`src/rtl/ama_riscv_pipe_ctrl_pkg.sv`:
```
// Shared pipeline-control definitions: sequencer states, NOP encoding, event indices.
package ama_riscv_pipe_ctrl_pkg;

    typedef enum logic [1:0] {
        RUN    = 2'd0,
        DMISS  = 2'd1,
        REFILL = 2'd2,
        DRAIN  = 2'd3
    } pipe_ctrl_state_t;

    // addi x0,x0,0 -- the bubble loaded into a stage register
    localparam logic [31:0] NOP_INSTR = 32'h0000_0013;

    // Event counter slots
    localparam int EVT_LDU   = 0;
    localparam int EVT_REDIR = 1;
    localparam int EVT_DMISS = 2;
    localparam int EVT_DRAIN = 3;
    localparam int N_EVT     = 4;

    // Refill countdown width; covers REDIRECT_BUBBLES up to 3
    localparam int REFILL_W = 2;

endpackage

```
`src/rtl/ama_riscv_pipe_ctrl_hazard_det.sv`:
```
// Load-use detector: exe load whose rd (non-x0) matches a source the dec instruction reads.
module ama_riscv_hazard_det (
    input  logic [4:0] dec_rs1_addr,
    input  logic [4:0] dec_rs2_addr,
    input  logic       dec_rs1_used,
    input  logic       dec_rs2_used,
    input  logic [4:0] exe_rd_addr,
    input  logic       exe_is_load,
    output logic       load_use
);

    // x0 is never a real dependency; unused sources never create one
    always_comb begin
        load_use = 1'b0;
        if (exe_is_load && (exe_rd_addr != 5'd0)) begin
            load_use = (dec_rs1_used && (dec_rs1_addr == exe_rd_addr)) ||
                       (dec_rs2_used && (dec_rs2_addr == exe_rd_addr));
        end
    end

endmodule

```
`src/rtl/ama_riscv_pipe_ctrl.sv`:
```
// Pipeline sequencer: per-cycle stall/bubble/flush decisions plus saturating event counters.
module ama_riscv_pipe_ctrl
    import ama_riscv_pipe_ctrl_pkg::*;
#(
    parameter int unsigned REDIRECT_BUBBLES = 1,
    parameter int unsigned CNT_W            = 32
) (
    input  logic             clk,
    input  logic             rst,
    input  logic [4:0]       dec_rs1_addr,
    input  logic [4:0]       dec_rs2_addr,
    input  logic             dec_rs1_used,
    input  logic             dec_rs2_used,
    input  logic             dec_serialize,
    input  logic [4:0]       exe_rd_addr,
    input  logic             exe_is_load,
    input  logic             exe_redirect,
    input  logic             exe_valid,
    input  logic             mem_valid,
    input  logic             wbk_valid,
    input  logic             dmem_busy,
    output logic             stall_fet,
    output logic             stall_dec,
    output logic             stall_exe,
    output logic             stall_mem,
    output logic             bubble_dec,
    output logic             bubble_exe,
    output logic             flush_dec,
    output logic             flush_exe,
    output logic [1:0]       ctrl_state,
    output logic [CNT_W-1:0] cnt_ldu,
    output logic [CNT_W-1:0] cnt_redir,
    output logic [CNT_W-1:0] cnt_dmiss,
    output logic [CNT_W-1:0] cnt_drain
);

    pipe_ctrl_state_t    state_q, state_d;
    pipe_ctrl_state_t    resume_q, resume_d;
    pipe_ctrl_state_t    eff_state;
    logic [REFILL_W-1:0] refill_q, refill_d;
    logic [N_EVT-1:0]    evt;
    logic                load_use;
    logic                ser_stall;
    logic [CNT_W-1:0]    cnt_all [N_EVT];

    ama_riscv_hazard_det u_hazard_det (
        .dec_rs1_addr (dec_rs1_addr),
        .dec_rs2_addr (dec_rs2_addr),
        .dec_rs1_used (dec_rs1_used),
        .dec_rs2_used (dec_rs2_used),
        .exe_rd_addr  (exe_rd_addr),
        .exe_is_load  (exe_is_load),
        .load_use     (load_use)
    );

    // Once the miss clears, behave as the state that was interrupted
    assign eff_state  = (state_q == DMISS) ? resume_q : state_q;
    assign ser_stall  = dec_serialize && (exe_valid || mem_valid || wbk_valid);
    assign ctrl_state = state_q;

    // Priority decode: dmem stall, redirect, refill, serialize drain, load-use
    always_comb begin
        state_d    = state_q;
        resume_d   = resume_q;
        refill_d   = refill_q;
        evt        = '0;
        stall_fet  = 1'b0;
        stall_dec  = 1'b0;
        stall_exe  = 1'b0;
        stall_mem  = 1'b0;
        bubble_dec = 1'b0;
        bubble_exe = 1'b0;
        flush_dec  = 1'b0;
        flush_exe  = 1'b0;
        if (dmem_busy) begin
            stall_fet = 1'b1;
            stall_dec = 1'b1;
            stall_exe = 1'b1;
            stall_mem = 1'b1;
            state_d   = DMISS;
            if (state_q != DMISS) begin
                resume_d       = state_q;
                evt[EVT_DMISS] = 1'b1;
            end
        end else if (exe_redirect) begin
            flush_dec      = 1'b1;
            flush_exe      = 1'b1;
            refill_d       = REFILL_W'(REDIRECT_BUBBLES);
            state_d        = REFILL;
            evt[EVT_REDIR] = 1'b1;
        end else if (eff_state == REFILL) begin
            bubble_dec = 1'b1;
            stall_fet  = 1'b1;
            refill_d   = (refill_q == '0) ? '0 : refill_q - 1'b1;
            state_d    = (refill_q <= REFILL_W'(1)) ? RUN : REFILL;
        end else if (ser_stall) begin
            stall_fet  = 1'b1;
            stall_dec  = 1'b1;
            bubble_exe = 1'b1;
            state_d    = DRAIN;
            if (eff_state != DRAIN) begin
                evt[EVT_DRAIN] = 1'b1;
            end
        end else begin
            // Drain complete (or nothing pending): the dec instruction issues now
            state_d = RUN;
            if (load_use) begin
                stall_fet    = 1'b1;
                stall_dec    = 1'b1;
                bubble_exe   = 1'b1;
                evt[EVT_LDU] = 1'b1;
            end
        end
    end

    // Sequencer state, miss-resume record and refill countdown
    always_ff @(posedge clk or posedge rst) begin
        if (rst) begin
            state_q  <= RUN;
            resume_q <= RUN;
            refill_q <= '0;
        end else begin
            state_q  <= state_d;
            resume_q <= resume_d;
            refill_q <= refill_d;
        end
    end

    generate
        for (genvar gi = 0; gi < N_EVT; gi++) begin : g_cnt
            logic [CNT_W-1:0] cnt_d, cnt_q;

            // Count one per event entry, sticking at all-ones
            always_comb begin
                cnt_d = cnt_q;
                if (evt[gi] && (cnt_q != {CNT_W{1'b1}})) begin
                    cnt_d = cnt_q + 1'b1;
                end
            end

            // Counter register
            always_ff @(posedge clk or posedge rst) begin
                if (rst) begin
                    cnt_q <= '0;
                end else begin
                    cnt_q <= cnt_d;
                end
            end

            assign cnt_all[gi] = cnt_q;
        end
    endgenerate

    assign cnt_ldu   = cnt_all[EVT_LDU];
    assign cnt_redir = cnt_all[EVT_REDIR];
    assign cnt_dmiss = cnt_all[EVT_DMISS];
    assign cnt_drain = cnt_all[EVT_DRAIN];

endmodule
```
`config.mk`:
```
export PLATFORM = ihp-sg13g2
export DESIGN_NAME = ama_riscv_pipe_ctrl
export DESIGN_NICKNAME = d
export VERILOG_FILES = /design/src/rtl/ama_riscv_pipe_ctrl_pkg.sv /design/src/rtl/ama_riscv_pipe_ctrl_hazard_det.sv /design/src/rtl/ama_riscv_pipe_ctrl.sv
export SDC_FILE = /design/constraint.sdc
export NUM_CORES = 1
export LEC_CHECK = 0
export ABC_CLOCK_PERIOD_IN_PS = 3100
export BUFFER_PORTS_ARGS = -buffer_cell sg13g2_buf_2
export CAP_MARGIN = 20
export CORE_ASPECT_RATIO = 0.9
export CORE_MARGIN = 25
export CORE_UTILIZATION = 35
export DETAILED_ROUTE_END_ITERATION = 12
export PLACE_DENSITY_LB_ADDON = 0.05
export SETUP_SLACK_MARGIN = 0.3
export SYNTH_ARGS = -nofsm -noshare
export SYNTH_HDL_FRONTEND = slang
export SYNTH_SLANG_ARGS = --single-unit
```
`constraint.sdc`:
```
create_clock -name clk -period 3.1 [get_ports clk]
set_input_delay 0.465 -clock clk [delete_from_list [all_inputs] [get_ports clk]]
set_output_delay 0.465 -clock clk [all_outputs]
set_load 0.02 [all_outputs]
```
==> out/results.tsv, run 1 <==
metric	value	unit
yosysSeqAreaShare	56.3	%
path_cells	buf_2 -> xor2_1 -> nor4_1 -> a22oi_1 -> nor2_1 -> nor2_1 -> nor3_1 -> buf_2	
slew_violations	0	
synth_fp_nets	645	
globalRoutemetal3Util	10.2	%
critPathCapture	bubble_exe	
dp.cells	787	
clkSinkCount	134	
io_buffers	163	
drt_iter0_drc	269	
crit_path_max_fanout	6	
grt_util_metal2	15.0	%
synth_cell_type_count	31	
cts_setup_buffers	0	
finalNetCount	864	
cts_tree	built	
cpMaxStageDelayCell	a22oi_1	
min_period_over_period	62.8	%
worst_r2r_endpoint	cnt_redir[28]	
routed-wl-metal4	129	um
tightestPinTransition	0.430	ns
timing.setup.tns	0	ns
chipWidth	242	um
grt_pass1_vias	5423	
drc	0	
drt_wl_total	25200	um
grt-ovfl-total	0	
post_cts_resized	0	
die_y	223	um
synth-seq-cells	134	
regArea	6560	um2
final_common_cell	buf_2	
power.leakage	1210	nW
cp_slowest_stage_delay	0.23	ns
avgSynthCellArea	18.8	um2
cp-startpoint	exe_rd_addr[3]	
cts_made_buffers	49	
period_minus_slack	1.95	ns
hpwl	19700	um
setup_ws	1.15	ns
grt_max_degree	17	
hold_viol	0	
total_power	0.00499	W
cp-end-kind	output pin	
num_antenna_cells	0	
vdd_drop_max	3.03	mV
skew	0.0191	ns
mostFrequentLayoutCells	buf_2 (163), dfrbpq_1 (134), xnor2_1 (77)	
cp.arrival	1.48	ns
antenna_found_initial	0	
maxCapViolations	0	
preCtsSetupSlack	1.09	ns
finalNonFillerCells	842	
area_growth	26.1	%
via_per_inst	5.91	
busiest_layer	Metal2	
relSlewSlack	82.9	%
max_freq	513	MHz
routed-wl-metal3	11200	um
die-area	54100	um2
grt_util_all_layers	6.19	%
finalSetupViolations	0	
clockBufferDepth	3	
holdBufCountCts	0	
start_util	35.7	%
gp_congestion	0.548	
r2r_slack	1.43	ns
drive_above_1_share	26.2	%
grt_use_metal4	0	%
grt_pass1_wl	38700	um
clk_latency	0.37	ns
std_cell_rows	45	
vias	4975	
min_path_type	reg -> reg	
multiInputGateArea	4780	um2
metal2_length	13800	um
required	2.63	ns
cp-start-kind	input port	
r2r-start	cnt_redir[7]	
post_drt_wl_per_cell	29.9	um
cts.clk_slew.worst_paths	0.02	ns
postRouteAntennaNets	0	
violations	max-fanout violations	
ios	164	
fillerInstances	1946	
coreArea	32700	um2
htree_levels	5	
r2r_cells	6	
firstDrtPassIters	6	
outcome	finished with violations	
cts_root_buffer	buf_8	
tapCellCount	0	
critPathKind	in -> out	
min_from	cnt_drain[18]	
power_density	339	nW/um2
synth.cell_area	11700	um2
grt_setup_unrepaired	false	
drv_fanout	1	
synthCells	619	
ys_warn_count	1	
## cell type report
type | count | area share, %
clock buffer | 49 | 10.2
clock inverter | 6 | 0.222
inverter | 31 | 1.16
multi-input combinational | 434 | 32.5
sequential | 134 | 44.6
timing repair buffer | 188 | 11.3
## cells in the mapped netlist
| master | n | share of area [%] |
|---|---|---|
| buf_2 | 7 | 0.54 |
| nor2b_1 | 4 | 0.31 |
| or2_1 | 6 | 0.47 |
| nor3_1 | 22 | 1.7 |
| nor4_1 | 8 | 0.75 |
| nand2_2 | 1 | 0.093 |
| and3_1 | 10 | 1.1 |
| xor2_1 | 34 | 4.2 |
| nor2_2 | 1 | 0.093 |
| or4_1 | 6 | 0.75 |
| buf_1 | 13 | 0.81 |
| and2_1 | 18 | 1.4 |
| xnor2_1 | 77 | 9.6 |
| nor3_2 | 2 | 0.28 |
| nor2_1 | 45 | 2.8 |
| and4_1 | 24 | 3.0 |
| a21oi_1 | 25 | 1.9 |
| inv_1 | 31 | 1.4 |
| mux2_1 | 5 | 0.78 |
| or3_1 | 3 | 0.33 |
| o21ai_1 | 8 | 0.62 |
| nand4_1 | 26 | 2.4 |
| a22oi_1 | 4 | 0.37 |
| nand3b_1 | 2 | 0.22 |
| nand2b_1 | 9 | 0.70 |
| nand2_1 | 47 | 2.9 |
| dfrbpq_1 | 134 | 56 |
| nand3_1 | 40 | 3.1 |
| nor4_2 | 2 | 0.37 |
| a21o_1 | 3 | 0.33 |
| and4_2 | 2 | 0.28 |
## critical path: cells and delay by family
family | cells | cell delay, ns
and+or+nand+nor | 4 | 0.47
AOI/OAI and AO/OA | 1 | 0.23
xor gates and xnor gates | 1 | 0.11
buffers and inverters | 2 | 0.21
## stage by stage
| step | hold slack (ns) | cell area (um2) | utilization (%) |
|---|---|---|---|
| after floorplan | 0.257 | 11700 | - |
| after global placement | 0.268 | 13200 | 40.3 |
| after detailed placement | 0.275 | 13200 | 40.3 |
| after CTS | 0.282 | 14700 | 45.0 |
| after global routing | 0.304 | 14700 | 45.0 |
| final | 0.285 | 14700 | 45.0 |
## routing by layer
metal   vias to the layer above  share of wire, %
Metal1                     2670                 -
Metal2                     2271                55
Metal3                       34                45
Metal4                        0              0.51
Metal5                        -                 0
## where the power goes
| part | switching [W] | total, W | internal, W |
|---|---|---|---|
| Sequential | 0.0000878 | 0.00254 | 0.00245 |
| Combinational | 0.000173 | 0.000289 | 0.000116 |
| Clock | 0.000628 | 0.00216 | 0.00153 |
| Total | 0.000889 | 0.00499 | 0.00410 |
## logic make-up after synthesis
family | count (synthesis) | synth area share [%]
and+or+nand+nor | 278 | 23.1
buffers and inverters | 51 | 2.80
muxes | 5 | 0.778
xor gates and xnor gates | 111 | 13.8
DFF | 134 | 56.3
AOI/OAI and AO/OA | 40 | 3.26
## worst min-delay path by stage
stage / endpoint / slack, ns / depth (start not counted)
6_report: cnt_drain[18] / 0.28 / 1
5_1_grt: cnt_drain[18] / 0.30 / 1
4_1_cts: refill_q[1] / 0.28 / 2
3_5_place_dp: refill_q[1] / 0.28 / 2
3_3_place_gp: refill_q[1] / 0.27 / 2
2_1_floorplan: refill_q[1] / 0.26 / 2
## state kept, by name, summed over array words and instances, names as in the netlist
name	count
refill_q	2
cnt_drain	32
cnt_redir	32
resume_q	2
ctrl_state	2
cnt_ldu	32
cnt_dmiss	32
Power figures use the tool's default switching activity.
==> run 2, diff against run 1 <==
Settings changed: ABC_CLOCK_PERIOD_IN_PS 3100 to 1750.
Clock period 3.1 ns to 1.75 ns, I/O delays scaled along.
==> run 2 against run 1 <==
Effect of this change:
- the run still ends with max-fanout violations unresolved
- utilization rose by 2.9 points
- register-to-register slack worse by 1.2 ns
- sequential power up 77%
- first-iteration DRC count down 28%
- via count increased by 4.6%
- combinational power rose by 100%
- routed wire length increased by 6.8%
- critical path depth is 1 higher
- non-clock buffer count grew 64
- cell area is 6.5% higher
- critical path type is now reg -> reg
- largest cell class unchanged
==> out/results.tsv, run 2 (synthesis results as in run 1) <==
metric	value	unit
outcome	finished with violations	
violations	max-fanout violations	
relSlewSlack	90.9	%
tapCellCount	0	
chipWidth	242	um
min_period_over_period	84.3	%
cp-end-kind	flip-flop	
min_path_type	in -> reg	
max_freq	678	MHz
antenna_found_initial	0	
power.leakage	1170	nW
dp.cells	804	
drv_fanout	1	
skew	0.0138	ns
cp.arrival	1.72	ns
timing.setup.tns	0	ns
r2r_slack	0.28	ns
io_buffers	163	
final_core_util	48.0	%
grt_max_degree	17	
vdd_drop_max	15.9	mV
grt_util_all_layers	6.47	%
min_from	dmem_busy	
clk_latency	0.37	ns
grt_pass1_wl	40400	um
grt_pass1_vias	5477	
postRouteAntennaNets	0	
power_density	568	nW/um2
die_y	223	um
period_minus_slack	1.47	ns
via_per_inst	5.74	
clkSinkCount	134	
critPathKind	reg -> reg	
cts_tree	built	
finalNetCount	928	
grt-ovfl-total	0	
hold_viol	0	
maxCapViolations	0	
coreArea	32700	um2
htree_levels	5	
cts_made_buffers	49	
cts.clk_slew.worst_paths	0.02	ns
worst_r2r_endpoint	cnt_ldu[4]	
whs_path_depth	2	
std_cell_rows	45	
total_power	0.00890	W
post_drt_wl_per_cell	29.7	um
drive_above_1_share	32.6	%
required	1.99	ns
die-area	54100	um2
ios	164	
cp-start-kind	flip-flop	
vias	5203	
area_growth	34.3	%
hpwl	20700	um
clockBufferDepth	3	
drc	0	
finalSetupViolations	0	
firstDrtPassIters	4	
final_common_cell	buf_2	
num_antenna_cells	0	
r2r-start	ctrl_state[1]	
start_util	35.7	%
drt_wl_total	26900	um
crit_path_max_fanout	5	
grt_setup_unrepaired	true	
hold_end	refill_q[0]	
mostFrequentLayoutCells	buf_2 (169), dfrbpq_1 (117), xnor2_1 (77)	
tightestPinTransition	0.227	ns
cts_root_buffer	buf_8	
slew_violations	0	
gp_congestion	0.556	
r2r_cells	9	
drt_iter0_drc	194	
finalNonFillerCells	906	
==> run 2: changes by cell type in the layout (fill, tap and decap cells not counted), moves of 9 or more <==
| cell | before | now |
|---|---|---|
| nor2_2 | 1 | 10 |
| dfrbpq_1 | 134 | 117 |
| buf_1 | 25 | 69 |
| nor2_1 | 45 | 36 |
| dfrbpq_2 | 0 | 17 |
==> run 2: per-layer routing <==
metal   track usage, %  wire length [um]
Metal2            16.0             15000
Metal3            10.4             11700
Metal4          0.0552               202
Metal5               0                 0
==> run 2: report_power, final <==
| group | total [W] | internal [W] | switching [W] |
|---|---|---|---|
| combinational | 0.000587 | 0.000248 | 0.000339 |
| clock | 0.00382 | 0.00271 | 0.00110 |
| sequential | 0.00450 | 0.00436 | 0.000141 |
==> run 2: cell type report <==
type / count / area, um2
inverters: 31 / 174
clock buffers: 49 / 1500
flip-flops and latches: 134 / 6600
repair buffers: 252 / 2370
fillers: 1891 / 17000
multi-input cells: 434 / 4990
clock inverters: 6 / 32.7
==> run 2: repair_timing <==
action                                  in CTS  in global routing
endpoints found under the setup margin      60                 88
pin swaps                                   21                 40
setup buffers                               16                 31
gates resized for setup                     19                 58
hold buffers                                 0                  0
==> run 2: how the worst max path moves through the flow <==
| stage | start | end | cells after the start |
|---|---|---|---|
| after CTS | cnt_redir[16] | cnt_redir[9] | 6 |
| final | ctrl_state[1] | cnt_ldu[4] | 9 |
| after global routing | ctrl_state[0] | cnt_ldu[4] | 9 |
| after detailed placement | dmem_busy | cnt_redir[19] | 7 |
| after global placement | exe_rd_addr[2] | bubble_exe | 8 |
| after floorplan | cnt_dmiss[15] | cnt_dmiss[30] | 6 |
==> run 2: worst max-delay path, stage by stage, from the launching register on <==
cell and delay [ns]:
dfrbpq_2 0.20, nor2b_2 0.10, a21o_1 0.12, buf_1 0.07, or4_1 0.23, nor3_2 0.14, buf_2 0.12, buf_1 0.09
nand4_1 0.16, xnor2_1 0.13
==> run 2: per-stage QoR <==
step / cell area, um2 / hold slack [ns] / setup WS [ns]
6_report: 15700 / 0.122 / 0.275
5_1_grt: 15700 / 0.0955 / 0.190
4_1_cts: 15100 / 0.113 / 0.243
3_5_place_dp: 13300 / 0.274 / 0.0990
3_3_place_gp: 13300 / 0.271 / 0.115
2_1_floorplan: 11700 / 0.257 / 0.312
==> run 3, diff against run 2 <==
Settings changed: ABC_CLOCK_PERIOD_IN_PS 1750 to 1500.
Clock period 1.75 ns to 1.5 ns, I/O delays scaled along.
==> run 3 against run 2 <==
Effect of this change:
- the run still ends with max-fanout violations unresolved
- flip-flop and latch count stayed put
- register-to-register slack lost 0.16 ns
- fmax up 6.5%
- critical path depth is 4 higher
- highest routed layer unchanged
==> out/results.tsv, run 3 (synthesis results as in run 1) <==
metric	value	unit
outcome	finished with violations	
violations	max-fanout violations	
via_per_inst	5.44	
p_sw	0.00194	W
r2r-start	cnt_dmiss[9]	
setup_ws	0.115	ns
coreArea	32700	um2
ios	164	
final_common_cell	buf_1	
drv_fanout	1	
hold_viol	0	
total_power	0.0106	W
cts_made_buffers	49	
holdBufCountCts	0	
gp_congestion	0.563	
clockPowerShare	42.6	%
grt_util_all_layers	6.78	%
cp-start-kind	flip-flop	
crit_path_max_fanout	2	
die_y	223	um
num_antenna_cells	0	
fillerInstances	1851	
required	1.74	ns
p_comb_share	8.2	%
postRouteAntennaNets	0	
cts.clk_slew.worst_paths	0.02	ns
cp-startpoint	cnt_dmiss[9]	
drive_above_1_share	42.6	%
tapCellCount	0	
vias	5791	
min_path_type	in -> reg	
grt_max_degree	17	
drt_wl_total	28600	um
slew_violations	0	
fin_hold_ws	0.0843	ns
maxCapViolations	0	
clockBufferDepth	3	
die-area	54100	um2
tightestPinTransition	0.236	ns
path_cells	buf_8 -> nand4_1 -> buf_2 -> buf_1 -> buf_1 -> buf_1 -> buf_1 -> buf_1 -> buf_1 -> buf_1 -> buf_2 -> nor2_2 -> xnor2_1	
post_drt_wl_per_cell	26.9	um
antenna_found_initial	0	
swShare	18.2	%
cpMaxStageDelayCell	dfrbpq_2	
period_minus_slack	1.38	ns
cp.arrival	1.63	ns
std_cell_rows	45	
relSlewSlack	90.6	%
mostFrequentLayoutCells	buf_1 (190), buf_2 (189), xnor2_1 (77)	
finalSetupViolations	0	
area_growth	49.4	%
drc	0	
grt_pass1_vias	6040	
hpwl	20600	um
preCtsSetupSlack	-0.0511	ns
skew	0.00686	ns
drt_iter0_drc	205	
firstDrtPassIters	4	
grt_pass1_wl	42600	um
power.leakage	1070	nW
intPower	0.00870	W
io_buffers	163	
clkSinkCount	134	
start_util	35.7	%
htree_levels	5	
vdd_drop_max	8.73	mV
grt-ovfl-total	0	
critPathKind	reg -> reg	
chipWidth	242	um
min_period_over_period	92.3	%
clk_latency	0.37	ns
finalNetCount	1080	
min_from	exe_redirect	
cp_slowest_stage_delay	0.19	ns
cp_common_cell	buf_1	
max_freq	722	MHz
cts_tree	built	
power_density	610	nW/um2
grt_setup_unrepaired	true	
seqPwrFrac	49.2	%
cts_root_buffer	buf_8	
cp-end-kind	flip-flop	
==> run 3: worst paths after layout <==
| kind | to | slack [ns] | depth (start not counted) |
|---|---|---|---|
| worst max-delay path | cnt_dmiss[13] | 0.12 | 13 |
| worst min-delay path | refill_q[0] | 0.08 | 3 |
| worst max register to register | cnt_dmiss[13] | 0.12 | 13 |
| worst min register to register | cnt_ldu[20] | 0.28 | 1 |
| max in group asynchronous | cnt_redir[10] | 0.95 | 4 |
| min in group asynchronous | cnt_drain[10] | 0.20 | 3 |
==> run 3: power groups by stage <==
stage          registers, W  logic (W)  clock network (W)
2_1_floorplan       0.00539   0.000233                  0
3_3_place_gp        0.00531   0.000652                  0
3_5_place_dp        0.00532   0.000654                  0
4_1_cts             0.00524   0.000769            0.00460
5_1_grt             0.00525   0.000946            0.00480
6_report            0.00523   0.000870            0.00453
==> run 3: stage by stage <==
step / util (%) / cells / cell area [um2] / TNS, ns
2_1_floorplan: - / 619 / 12100 / 0
3_3_place_gp: 42.4 / 826 / 13800 / -0.0183
3_5_place_dp: 42.4 / 826 / 13800 / -0.295
4_1_cts: 50.8 / 988 / 16600 / 0
5_1_grt: 53.4 / 1064 / 17400 / 0
6_report: 53.4 / 1064 / 17400 / 0
==> run 3: timing repair <==
action,in CTS,in global routing
setup buffers,101,76
endpoints found under the setup margin,127,128
resized for setup,76,63
pin swaps,101,90
endpoints found under the hold margin,0,0
==> run 3: layout make-up <==
| cell class | instances | area [um2] | share of cell area, % |
|---|---|---|---|
| Clock inverter | 6 | 32.7 | 0.187 |
| Sequential cell | 134 | 6700 | 38.4 |
| Multi-Input combinational cell | 434 | 5280 | 30.3 |
| Timing Repair Buffer | 404 | 3700 | 21.2 |
| Inverter | 31 | 176 | 1.01 |
| Clock buffer | 55 | 1550 | 8.88 |
==> run 3: metal layers <==
| metal | global-route usage, % | wire [um] |
|---|---|---|
| Metal2 | 16.2 | 15700 |
| Metal3 | 11.4 | 12600 |
| Metal4 | 0 | 300 |
| Metal5 | 0 | 0 |
==> run 3: worst max-delay path, delay by kind of cell (launching register included) <==
kind | cells | cell delay, ns
AND/OR/NAND/NOR | 2 | 0.25
buffers and inverters | 10 | 0.73
flip-flops | 1 | 0.19
XOR/XNOR | 1 | 0.09
